===== config.mk =====
export PLATFORM = asap7
export DESIGN_NAME = if_stage
export DESIGN_NICKNAME = d
export VERILOG_FILES = /design/src/rtl/if_stage.sv
export SDC_FILE = /design/constraint.sdc
export NUM_CORES = 1
export LEC_CHECK = 0
export ABC_AREA = 0
export BUFFER_PORTS_ARGS = -buffer_cell BUFx2_ASAP7_75t_R
export CAP_MARGIN = 20
export CORE_ASPECT_RATIO = 0.75
export CORE_UTILIZATION = 40
export CORNER = BC
export DETAILED_ROUTE_END_ITERATION = 6
export PLACE_DENSITY = 0.74
export SETUP_SLACK_MARGIN = 5.0
export SLEW_MARGIN = 20
export SYNTH_ARGS = -nofsm -noshare
export SYNTH_HDL_FRONTEND = slang
export SYNTH_SLANG_ARGS = --single-unit

===== constraint.sdc =====
# times in ps, capacitances in fF
create_clock -name clk -period 330 [get_ports clk]
set_clock_uncertainty 20 [all_clocks]
set_input_delay 99 -clock clk [delete_from_list [all_inputs] [get_ports clk]]
set_output_delay 99 -clock clk [all_outputs]
set_load 0.5 [all_outputs]

===== src/rtl/if_stage.sv =====
// rtl/if_stage.sv - RV64I instruction fetch stage: PC, single-outstanding imem request, decode handshake
module if_stage #(
    parameter logic [63:0] RESET_PC = 64'h0000_0000_8000_0000,
    parameter logic [31:0] NOP_INST = 32'h0000_0013
) (
    input  logic        clk,
    input  logic        rst,
    output logic        imem_req_valid,
    input  logic        imem_req_ready,
    output logic [63:0] imem_req_addr,
    input  logic        imem_resp_valid,
    input  logic [63:0] imem_resp_data,
    input  logic        redirect_valid,
    input  logic [63:0] redirect_pc,
    input  logic        id_ready,
    output logic        inst_valid,
    output logic [31:0] inst,
    output logic [63:0] inst_addr,
    output logic        inst_misalign
);

    typedef enum logic [1:0] {IDLE, REQ, WAIT, HOLD} state_t;

    state_t      state, state_nx;
    logic [63:0] pc, pc_nx;
    logic        drop, drop_nx;
    logic        load_word, load_nop;
    logic        aligned;

    assign aligned        = (pc[1:0] == 2'b00);
    assign imem_req_valid = (state == REQ) && aligned;
    assign imem_req_addr  = {pc[63:3], 3'b000};
    assign inst_valid     = (state == HOLD);

    always_comb begin
        state_nx  = state;
        pc_nx     = pc;
        drop_nx   = drop;
        load_word = 1'b0;
        load_nop  = 1'b0;
        case (state)
            IDLE: state_nx = REQ;
            REQ: begin
                if (!aligned) begin
                    load_nop = 1'b1;
                    state_nx = HOLD;
                end else if (imem_req_ready) begin
                    state_nx = WAIT;
                end
            end
            WAIT: begin
                if (imem_resp_valid) begin
                    if (drop) begin
                        drop_nx  = 1'b0;
                        state_nx = REQ;
                    end else begin
                        load_word = 1'b1;
                        pc_nx     = pc + 64'd4;
                        state_nx  = HOLD;
                    end
                end
            end
            HOLD: if (id_ready) state_nx = REQ;
            default: state_nx = IDLE;
        endcase

        // A redirect overrides everything; an accepted request still owes one response to discard.
        if (redirect_valid) begin
            pc_nx     = redirect_pc;
            load_word = 1'b0;
            load_nop  = 1'b0;
            case (state)
                REQ: begin
                    if (aligned && imem_req_ready) begin
                        state_nx = WAIT;
                        drop_nx  = 1'b1;
                    end else begin
                        state_nx = REQ;
                    end
                end
                WAIT: begin
                    if (imem_resp_valid) begin
                        state_nx = REQ;
                        drop_nx  = 1'b0;
                    end else begin
                        state_nx = WAIT;
                        drop_nx  = 1'b1;
                    end
                end
                default: state_nx = REQ;
            endcase
        end
    end

    always_ff @(posedge clk) begin
        if (rst) begin
            state <= IDLE;
            pc    <= RESET_PC;
            drop  <= 1'b0;
        end else begin
            state <= state_nx;
            pc    <= pc_nx;
            drop  <= drop_nx;
        end
    end

    always_ff @(posedge clk) begin
        if (rst) begin
            inst          <= 32'd0;
            inst_addr     <= 64'd0;
            inst_misalign <= 1'b0;
        end else if (load_word) begin
            inst          <= pc[2] ? imem_resp_data[63:32] : imem_resp_data[31:0];
            inst_addr     <= pc;
            inst_misalign <= 1'b0;
        end else if (load_nop) begin
            inst          <= NOP_INST;
            inst_addr     <= pc;
            inst_misalign <= 1'b1;
        end
    end

endmodule


==> results of run 1 <==
[report_power, final]
group          leakage [nW]  total, W  switching, W  internal (W)
combinational          68.3  0.000337      0.000153      0.000184
sequential             26.7  0.000850     0.0000372      0.000813
clock                  5.19  0.000742      0.000314      0.000428
[critical path: cells and delay by family (launching register included)]
kind,cells,cell delay [ps]
XOR/XNOR,1,21
AO/OA/AOI/OAI,1,18
AND/OR/NAND/NOR,4,180
flip-flops,1,44
[cells in the final DEF (no fill, tap or decap), types with 17 or more instances in the layout]
cell                  Yosys  layout
OR2x2_ASAP7_75t_R        19      19
BUFx3_ASAP7_75t_R         2      22
OR5x1_ASAP7_75t_R        22      22
OR3x1_ASAP7_75t_R        35      35
NAND2x1_ASAP7_75t_R      31      29
AO32x1_ASAP7_75t_R       17      17
AND2x2_ASAP7_75t_R       55      55
NOR2x1_ASAP7_75t_R       56      56
XNOR2x2_ASAP7_75t_R      25      25
OA21x2_ASAP7_75t_R       25      25
AOI22x1_ASAP7_75t_R      30      30
BUFx2_ASAP7_75t_R       144     296
OA211x2_ASAP7_75t_R      74      74
DFFHQNx1_ASAP7_75t_R    164     164
OR4x1_ASAP7_75t_R        45      45
AO21x1_ASAP7_75t_R      120     119
INVx1_ASAP7_75t_R       173     172
[kinds of logic after synthesis]
kind of cell,after synthesis,share of synthesized area [%]
and+or+nand+nor,292,20.7
AOI/OAI and AO/OA,313,26.0
xor gates and xnor gates,26,3.16
DFF,164,36.1
buffers and inverters,321,14.0
other,1,0.0330
[sequential cells by signal, summed over array words and instances, names as in the netlist]
| signal | flops |
|---|---|
| drop | 1 |
| inst_addr | 64 |
| pc | 64 |
| inst | 32 |
| inst_misalign | 1 |
| state | 2 |
[area by class of cell]
type / count / area [um2] / area share, %
Clock buffer: 25 / 4.93 / 3.18
Clock inverter: 7 / 0.685 / 0.442
Inverter: 173 / 7.58 / 4.89
Multi-Input combinational cell: 631 / 66.2 / 42.7
Sequential cell: 164 / 47.8 / 30.8
Tap cell: 116 / 3.38 / 2.18
Tie cell: 3 / 0.131 / 0.0846
Timing Repair Buffer: 322 / 24.3 / 15.7
[worst paths after layout]
kind	from	endpoint	slack, ps	depth (start not counted)
worst max-delay path	pc[5]	pc[46]	29	6
worst min-delay path	inst_misalign	inst_misalign	22	1
worst max register to register	pc[5]	pc[46]	29	6
worst min register to register	inst_misalign	inst_misalign	22	1
[metal layers]
metal  up-vias  routed length (um)
M4         218                 454
M3         912                1520
M1        4141                   -
M7           -                   0
M2        5716                1300
M6           0                   0
M5           0                 206
[per-stage QoR]
stage          cells  setup slack (ps)
4_1_cts         1441              30.0
2_1_floorplan   1119              41.1
3_5_place_dp    1409              27.6
5_1_grt         1441              22.4
6_report        1441              29.4
3_3_place_gp    1409              27.9
==> results.md, run 1 <==
- I/O pin cnt: about 300
- Antenna viol nets, final: 0
- Per-cell routed wire length: 2.42 um
- Slew margin rel.: about three fifths
- Final routed wirelength across all metal layers: 3.48 mm
- Via count of the routed design: ~11000
- Standard cell with the maximum stage delay on the critical path: OR4x2_ASAP7_75t_R
- Tightest Hold Check Type: reg2reg
- GR Overflow Total: 0
- Most used flip-flop cell after synthesis: DFFHQNx1_ASAP7_75t_R
- Post-synth top area cell: DFFHQNx1_ASAP7_75t_R
- Number of distinct standard cells referenced by the synthesized netlist: 32
- Layout Cell Area excl Fill: 155 um2
- Global routing M4 resource utilization: between 4 and 5%
- Share of async-settable or async-resettable flops after synthesis: 0%
- Cell at the root of the clock tree: BUFx4_ASAP7_75t_R
- Clock-pin slew on the worst setup and hold paths: 13 ps
- Unrepaired setup endpoints after global routing: false
- M2 track utilization from global routing: ~23%
- Number of setup violations in the final report: 0
- Post-route fraction of the period consumed by the critical path: 91.1%
- CTS resizes: 0
- Cell Pwr Density: approximately 12000 nW/um2
- Most congested layer reported by global routing: M2
- Global routing usage summed across all routing layers: around 10%
- Data arrival time at the worst-slack endpoint: between 300 and 400 ps
- Fin. max-slew vios: 0
- CP dominant cell by count: OR4x2_ASAP7_75t_R
- Std-Cell Rows: 58
- Flop and latch count out of synthesis: roughly 160
- Period minus WS final: between 300 and 400 ps
- Pin count of the biggest net entering global routing: 67
- Starting density of the core: 40.4%
- Area fraction of the dominant cell type after synthesis: 36.1%
- Fill count: ~1600
- Series of cell instances along the critical path: OR4x2 > OR5x2 > OR4x2 > OR4x1 > XNOR2x2 > OA211x2
- Maximum buffer depth of the clock tree: 2
- Power after layout: 0.00193 W
- Overall die height: about 18 um
- Quantity of hold-fixing buffers added after cts: 0
- Final nets: 1446
- Type of the setup path with the least slack: reg2reg
- Post CTS Setup Buffer Count: 0
- MaxCap Viol Count: 0
- Later-pin clock latency in the skew report: 64 ps
- Lkg Pwr: ~100 nW
- Clock sink count: 164
- Area inside the core boundary: about 330 um2
- Endpoint class of the critical path: flop
- Commonest cells in the synthesized netlist: 173 x INVx1_ASAP7_75t_R, 164 x DFFHQNx1_ASAP7_75t_R, 144 x BUFx2_ASAP7_75t_R
- Vias in the first global route: 9774
- Minimum hold slack: around 22 ps
- Crit path largest cell delay: between 50 and 60 ps
- Synth Cell Area: 132 um2
- Die Width: approximately 23 um
- Max Clock Freq: roughly 3300 MHz
- Slew at the pin with the worst max-slew slack: roughly 130 ps
- Cell count after synthesis: 1117
- Required time at the endpoint of the critical path: roughly 360 ps
- M3 demand-to-capacity share in global routing: between 15 and 20%
- Total CTS buffers: 17
- DRC Markers: 0
- Count of TritonRoute iterations in the first routing pass: 3
- Area overhead of the layout relative to synthesis: 17.0%
- Run status: finished clean
- IO Port Bufs: 293
- Average cell area after synthesis: roughly 0.12 um2
- Post-route core utilization: approximately 47%
- Area of placed instances: roughly 150 um2
- Antenna Cells: 0
- Via density per instance: between 7 and 8
- Die ar.: about 410 um2
- Accumulated negative setup slack: 0 ps
- Main area contributors after synthesis: DFFHQNx1_ASAP7_75t_R 36%, AO21x1_ASAP7_75t_R 7.9%, BUFx2_ASAP7_75t_R 7.9%, OA211x2_ASAP7_75t_R 6.5%, INVx1_ASAP7_75t_R 5.7%
- Starting DRC count in detailed routing: roughly 300
- Proportion of synthesized chip area in sequential cells: a little over a third
- Top-count cell post-synth: INVx1_ASAP7_75t_R
- Syn. warnings: 1
- Detailed Place HPWL: approximately 2.6 mm
- CTS tree: built
- Critical path fanouts, max: 15
- Crit path launch type: flop
- Last weighted congestion value of the routability-driven placer: roughly 0.57
- Max rail drop VDD: 5.20 mV
- Fraction of final layout cells with drive strength greater than 1: 42.4%
- Final count of hold timing violations: 0
- First-pass GRT wire length: between 5 and 6 mm
- H-tree levels: 4
Note: power is estimated with default switching activity, not from simulation.
==> inputs of run 2 (changes only) <==
GPL_TIMING_DRIVEN = 0   (was default)
==> run 2 against run 1 <==
Effect of this change:
- sequential power about the same
- worst hold slack improved by 0.18 ps
- combinational power increased by 9.2%
- die area unchanged
- critical path type unchanged
- highest routed layer is now M6
==> results.md, run 2 (synthesized netlist as in run 1, its figures left out) <==
- Final count of hold timing violations: 0 (unchanged)
- Fraction of final layout cells with drive strength greater than 1: 46.8% (+4.4 points)
- DRC Markers: 0 (unchanged)
- Vias in the first global route: 10498 (+7.4%)
- Period minus WS final: 308 ps (+7.14 ps)
- Antenna Cells: 0 (unchanged)
- Die ar.: 409 um2 (unchanged)
- Later-pin clock latency in the skew report: 65 ps (about the same)
- Post CTS Setup Buffer Count: 0 (unchanged)
- Clock-pin slew on the worst setup and hold paths: 15 ps (+2 ps)
- IO Port Bufs: 292 (-0.34%)
- Die Width: 23.0 um (unchanged)
- Most common cell after layout, fill and taps aside: BUFx2_ASAP7_75t_R
- Top Registers: inst_addr x64, pc x64, inst x32
- Post-Place Setup Slack: 4.81 ps (-22.7 ps)
- Quantity of hold-fixing buffers added after cts: 0 (unchanged)
- Routed wl M4: 532 um (+17%)
- Per-cell routed wire length: 2.53 um (+4.9%)
- CTS resizes: 0 (unchanged)
- Slew margin rel.: 82.9% (+24 points)
- Clock sink count: 164 (unchanged)
- Total CTS buffers: 17 (unchanged)
- Maximum buffer depth of the clock tree: 2 (unchanged)
- Commonest cells after routing, fill and taps aside: 436 x BUFx2_ASAP7_75t_R, 173 x INVx1_ASAP7_75t_R, 164 x DFFHQNx1_ASAP7_75t_R
- CTS tree: built
- Overall die height: 17.8 um (unchanged)
- Starting DRC count in detailed routing: 301 (-0.99%)
- Tightest Hold Check Type: reg2reg
- Max rail drop VDD: 5.65 mV (+8.6%)
- M3 wire length: 1.69 mm (+11%)
- Global routing usage summed across all routing layers: 11.4% (+1.4 points)
- First-pass GRT wire length: 5.79 mm (+11%)
- Antenna viol nets, final: 0 (unchanged)
- Crit path launch type: flop
- Detailed Place HPWL: 3.10 mm (+19%)
- Reg-to-reg setup timing slack: 22 ps (-7 ps)
- Endpoint class of the critical path: flop
- Final nets: 1564 (+8.2%)
- Crit path largest cell delay: 51 ps (about the same)
- Cell at the root of the clock tree: BUFx4_ASAP7_75t_R
- GR Overflow Total: 0 (unchanged)
- Layout Cell Area excl Fill: 164 um2 (+5.5%)
- Type of the setup path with the least slack: reg2reg
- Cell Pwr Density: 12000 nW/um2 (-3.4%)
- I/O pin cnt: 297 (unchanged)
- Via density per instance: 7.44 (-2.4%)
- Area of placed instances: 157 um2 (+5.2%)
- Count of TritonRoute iterations in the first routing pass: 4 (+1)
- Area inside the core boundary: 328 um2 (unchanged)
- Fin. max-slew vios: 0 (unchanged)
- H-tree levels: 4 (unchanged)
- DR top layer: M6
- Number of setup violations in the final report: 0 (unchanged)
- Max Clock Freq: 3250 MHz (-2.3%)
- Accumulated negative setup slack: 0 ps (unchanged)
- Series of cell instances along the critical path: BUFx6f > OR4x2 > OR5x2 > OR4x2 > BUFx6f > OR5x1 > AOI211x1 > OA21x2
- Required time at the endpoint of the critical path: 365 ps (about the same)
- Via count of the routed design: 11599 (+5.6%)
- Standard cell with the maximum stage delay on the critical path: OR5x2_ASAP7_75t_R
- Unrepaired setup endpoints after global routing: false
- Data arrival time at the worst-slack endpoint: 343 ps (+8 ps)
- Area overhead of the layout relative to synthesis: 23.4%
- Starting density of the core: 40.4% (unchanged)
- Std-Cell Rows: 58 (unchanged)
- Last weighted congestion value of the routability-driven placer: 0.607 (+6.4%)
- Slew at the pin with the worst max-slew slack: 54.8 ps (-75.4 ps)
- Post-route setup slack: 22.2 ps (-7.14 ps)
- MaxCap Viol Count: 0 (unchanged)
- Pin count of the biggest net entering global routing: 17 (-75%)
- Final routed wirelength across all metal layers: 3.95 mm (+13%)
- Critical path fanouts, max: 10 (-5)
- Power after layout: 0.00197 W (+1.9%)
- Run status: finished clean
- Lkg Pwr: 106 nW (+5.4%)
- Post-route fraction of the period consumed by the critical path: 93.3% (+2.2 points)
- Wire length the detailed router placed on M2: 1.50 mm (+16%)
-- run 2: worst max-delay path: cells and delay by family (launching register included) --
kind	cells	cell delay (ps)
simple gates	4	167
buf+inv	2	39
flops	1	38
compound gates	2	29
-- run 2: worst paths after layout --
kind         cells after the start       endpoint          start
max reg2reg                      8         pc[30]          pc[2]
max                              8         pc[30]          pc[2]
min reg2reg                      1  inst_misalign  inst_misalign
min                              1  inst_misalign  inst_misalign
-- run 2: metal layers --
| layer | vias to the layer above | global-route usage, % |
|---|---|---|
| M2 | 5990 | 26.7 |
| M4 | 236 | 4.82 |
| M6 | 0 | 0 |
| M3 | 993 | 20.6 |
| M7 | - | 0 |
| M5 | 4 | 4.00 |
| M1 | 4376 | - |
-- run 2: cell type report --
cell class	instances	area [um2]
Buffer	148	11.0
Fill cell	1764	165
Timing Repair Buffer	292	21.3
Clock inverter	8	1.53
Multi-Input combinational cell	631	66.1
Clock buffer	24	4.74
Tap cell	116	3.38
Inverter	173	7.57
Tie cell	3	0.131
Sequential cell	164	47.8
-- run 2: power breakdown --
| part | leakage, nW | switching (W) | internal (W) | total, W |
|---|---|---|---|---|
| Sequential | 26.7 | 0.0000350 | 0.000812 | 0.000847 |
| Combinational | 73.6 | 0.000167 | 0.000200 | 0.000368 |
| Clock | 5.21 | 0.000333 | 0.000417 | 0.000751 |
| Total | 106 | 0.000536 | 0.00143 | 0.00197 |
-- run 2: metrics by stage --
step,hold WS [ps],cells,util (%)
6_report,22.5,1559,49.8
5_1_grt,23.7,1559,49.8
4_1_cts,22.3,1559,49.8
3_5_place_dp,22.1,1527,47.9
3_3_place_gp,20.9,1527,47.9
2_1_floorplan,19.2,1119,-
==> inputs of run 3 (changes only) <==
clock period = 300 ps   (was 330 ps; I/O delays follow)
==> run 3 against run 2 <==
Effect of this change:
- count of clock-buffer cells in the layout did not move
- worst hold slack got worse by 5.0 ps
- core utilization rose by 0.51 points
- combinational power rose by 11%
- final area rose by 1.0%
- largest cell class unchanged
==> results.md, run 3 (synthesized netlist as in run 1, its figures left out) <==
- Post-route core utilization: 50.3% (+0.51 points)
- IO Port Bufs: 292 (unchanged)
- Per-cell routed wire length: 2.52 um (-0.40%)
- First-pass GRT wire length: 5.79 mm (about the same)
- Later-pin clock latency in the skew report: 65 ps (about the same)
- Standard cell with the maximum stage delay on the critical path: OR5x2_ASAP7_75t_R
- Global routing usage summed across all routing layers: 11.4% (about the same)
- Starting density of the core: 40.4% (unchanged)
- Post-Place Setup Slack: -16.2 ps (-21.0 ps)
- Max Clock Freq: 3390 MHz (+4.4%)
- Final count of hold timing violations: 0 (unchanged)
- Type of the setup path with the least slack: reg2reg
- M3 demand-to-capacity share in global routing: 20.6% (about the same)
- Via density per instance: 7.45 (about the same)
- Cell depth of the worst min-delay path: 2 (+1)
- Die ar.: 409 um2 (unchanged)
- Die Width: 23.0 um (unchanged)
- Crit path largest cell delay: 50 ps (about the same)
- I/O pin cnt: 297 (unchanged)
- Period minus WS final: 295 ps (-12.9 ps)
- Via count of the routed design: 11734 (+1.2%)
- M2 track utilization from global routing: 26.7% (unchanged)
- Stages on worst setup path: 8 (unchanged)
- CTS tree: built
- Maximum buffer depth of the clock tree: 2 (unchanged)
- Antenna viol nets, final: 0 (unchanged)
- Slew margin rel.: 82.9% (about the same)
- Commonest cells after routing, fill and taps aside: 433 x BUFx2_ASAP7_75t_R, 173 x INVx1_ASAP7_75t_R, 161 x DFFHQNx1_ASAP7_75t_R
- Area inside the core boundary: 328 um2 (unchanged)
- Pin count of the biggest net entering global routing: 17 (unchanged)
- Vias in the first global route: 10508 (+0.095%)
- DRC Markers: 0 (unchanged)
- Run status: finished clean
- Clock sink count: 164 (unchanged)
- Required time at the endpoint of the critical path: 334 ps (-31 ps)
- Area overhead of the layout relative to synthesis: 24.7%
- Reg-to-reg setup timing slack: 5 ps (-17 ps)
- Max rail drop VDD: 6.25 mV (+11%)
- Antenna Cells: 0 (unchanged)
- Unrepaired setup endpoints after global routing: true
- Tightest Hold Check Type: in2reg
- Fill count: 1768 (+0.23%)
- Slew at the pin with the worst max-slew slack: 54.8 ps (-0.0409 ps)
- Most common cell after layout, fill and taps aside: BUFx2_ASAP7_75t_R
- H-tree levels: 4 (unchanged)
- Cell family contributing the most delay on the critical path: simple AND/OR/NAND/NOR gates
- Cell at the root of the clock tree: BUFx4_ASAP7_75t_R
- Final routed wirelength across all metal layers: 3.98 mm (+0.68%)
- Critical path fanouts, max: 10 (unchanged)
- Post-route setup slack: 5.18 ps (-17.1 ps)
- Starting DRC count in detailed routing: 254 (-16%)
- Crit path launch type: flop
- MaxCap Viol Count: 0 (unchanged)
- Fraction of final layout cells with drive strength greater than 1: 47.7% (+0.89 points)
- GR Overflow Total: 0 (unchanged)
- Endpoint class of the critical path: flop
- Power after layout: 0.00217 W (+10%)
- Lkg Pwr: 108 nW (+2.6%)
- Fin. max-slew vios: 0 (unchanged)
- Number of setup violations in the final report: 0 (unchanged)
- Count of TritonRoute iterations in the first routing pass: 6 (+2)
- Final nets: 1581 (+1.1%)
- Series of cell instances along the critical path: BUFx6f > OR4x2 > OR5x2 > OR4x2 > BUFx6f > OR3x1 > OAI21x1 > AO32x1
- Top Registers: inst_addr x64, pc x64, inst x32
- Most congested layer reported by global routing: M2
- Global routing M4 resource utilization: 4.84% (+0.019 points)
- Detailed Place HPWL: 3.10 mm (unchanged)
- Total CTS buffers: 17 (unchanged)
- Quantity of hold-fixing buffers added after cts: 0 (unchanged)
- Std-Cell Rows: 58 (unchanged)
- Data arrival time at the worst-slack endpoint: 329 ps (-14 ps)
- Last weighted congestion value of the routability-driven placer: 0.607 (unchanged)
- Cell Pwr Density: 13100 nW/um2 (+9.2%)
- Clock-pin slew on the worst setup and hold paths: 14 ps (about the same)
- Overall die height: 17.8 um (unchanged)
- R2R depth: 8 (unchanged)
- Number of buffer and inverter instances along the worst setup path: 2 (unchanged)
- Post-route fraction of the period consumed by the critical path: 98.3% (+5.0 points)
[run 3: final cells by class]
| type | count | area (um2) | share of cell area [%] |
|---|---|---|---|
| Buffer | 148 | 11.0 | 6.68 |
| Clock buffer | 24 | 4.74 | 2.87 |
| Clock inverter | 8 | 1.53 | 0.927 |
| Inverter | 173 | 7.57 | 4.58 |
| Multi-Input combinational cell | 631 | 66.1 | 40.0 |
| Sequential cell | 164 | 47.9 | 29.0 |
| Tap cell | 116 | 3.38 | 2.05 |
| Tie cell | 3 | 0.131 | 0.0794 |
| Timing Repair Buffer | 309 | 22.8 | 13.8 |
[run 3: repair_timing]
item | 4_1_cts | 5_1_grt
hold endpoints to repair | 0 | 0
cloned | 0 | 0
endpoints found under the setup margin | 9 | 17
setup buffers | 2 | 15
gates resized for setup | 3 | 5
pin swaps | 3 | 7
[run 3: worst paths after layout]
| kind | start | end |
|---|---|---|
| setup / recovery | pc[2] | pc[56] |
| hold / removal | redirect_pc[43] | pc[43] |
| setup reg to reg | pc[2] | pc[56] |
| hold reg to reg | inst_misalign | inst_misalign |
[run 3: per-stage QoR]
stage	area, um2	TNS (ps)	std cells	hold slack (ps)
2_1_floorplan	133	0	1119	19.2
3_3_place_gp	157	-417	1527	20.9
3_5_place_dp	157	-432	1527	22.1
4_1_cts	164	0	1561	15.5
5_1_grt	165	0	1576	14.7
6_report	165	0	1576	17.5
[run 3: per-layer routing]
layer	vias to the layer above	routed length (um)
M6	0	1
M5	4	224
M1	4410	-
M3	993	1700
M7	-	0
M2	6078	1510
M4	249	545
[run 3: power by group]
group | internal, W | switching (W)
Sequential | 0.000893 | 0.0000381
Combinational | 0.000224 | 0.000185
Clock | 0.000459 | 0.000369
Total | 0.00158 | 0.000592
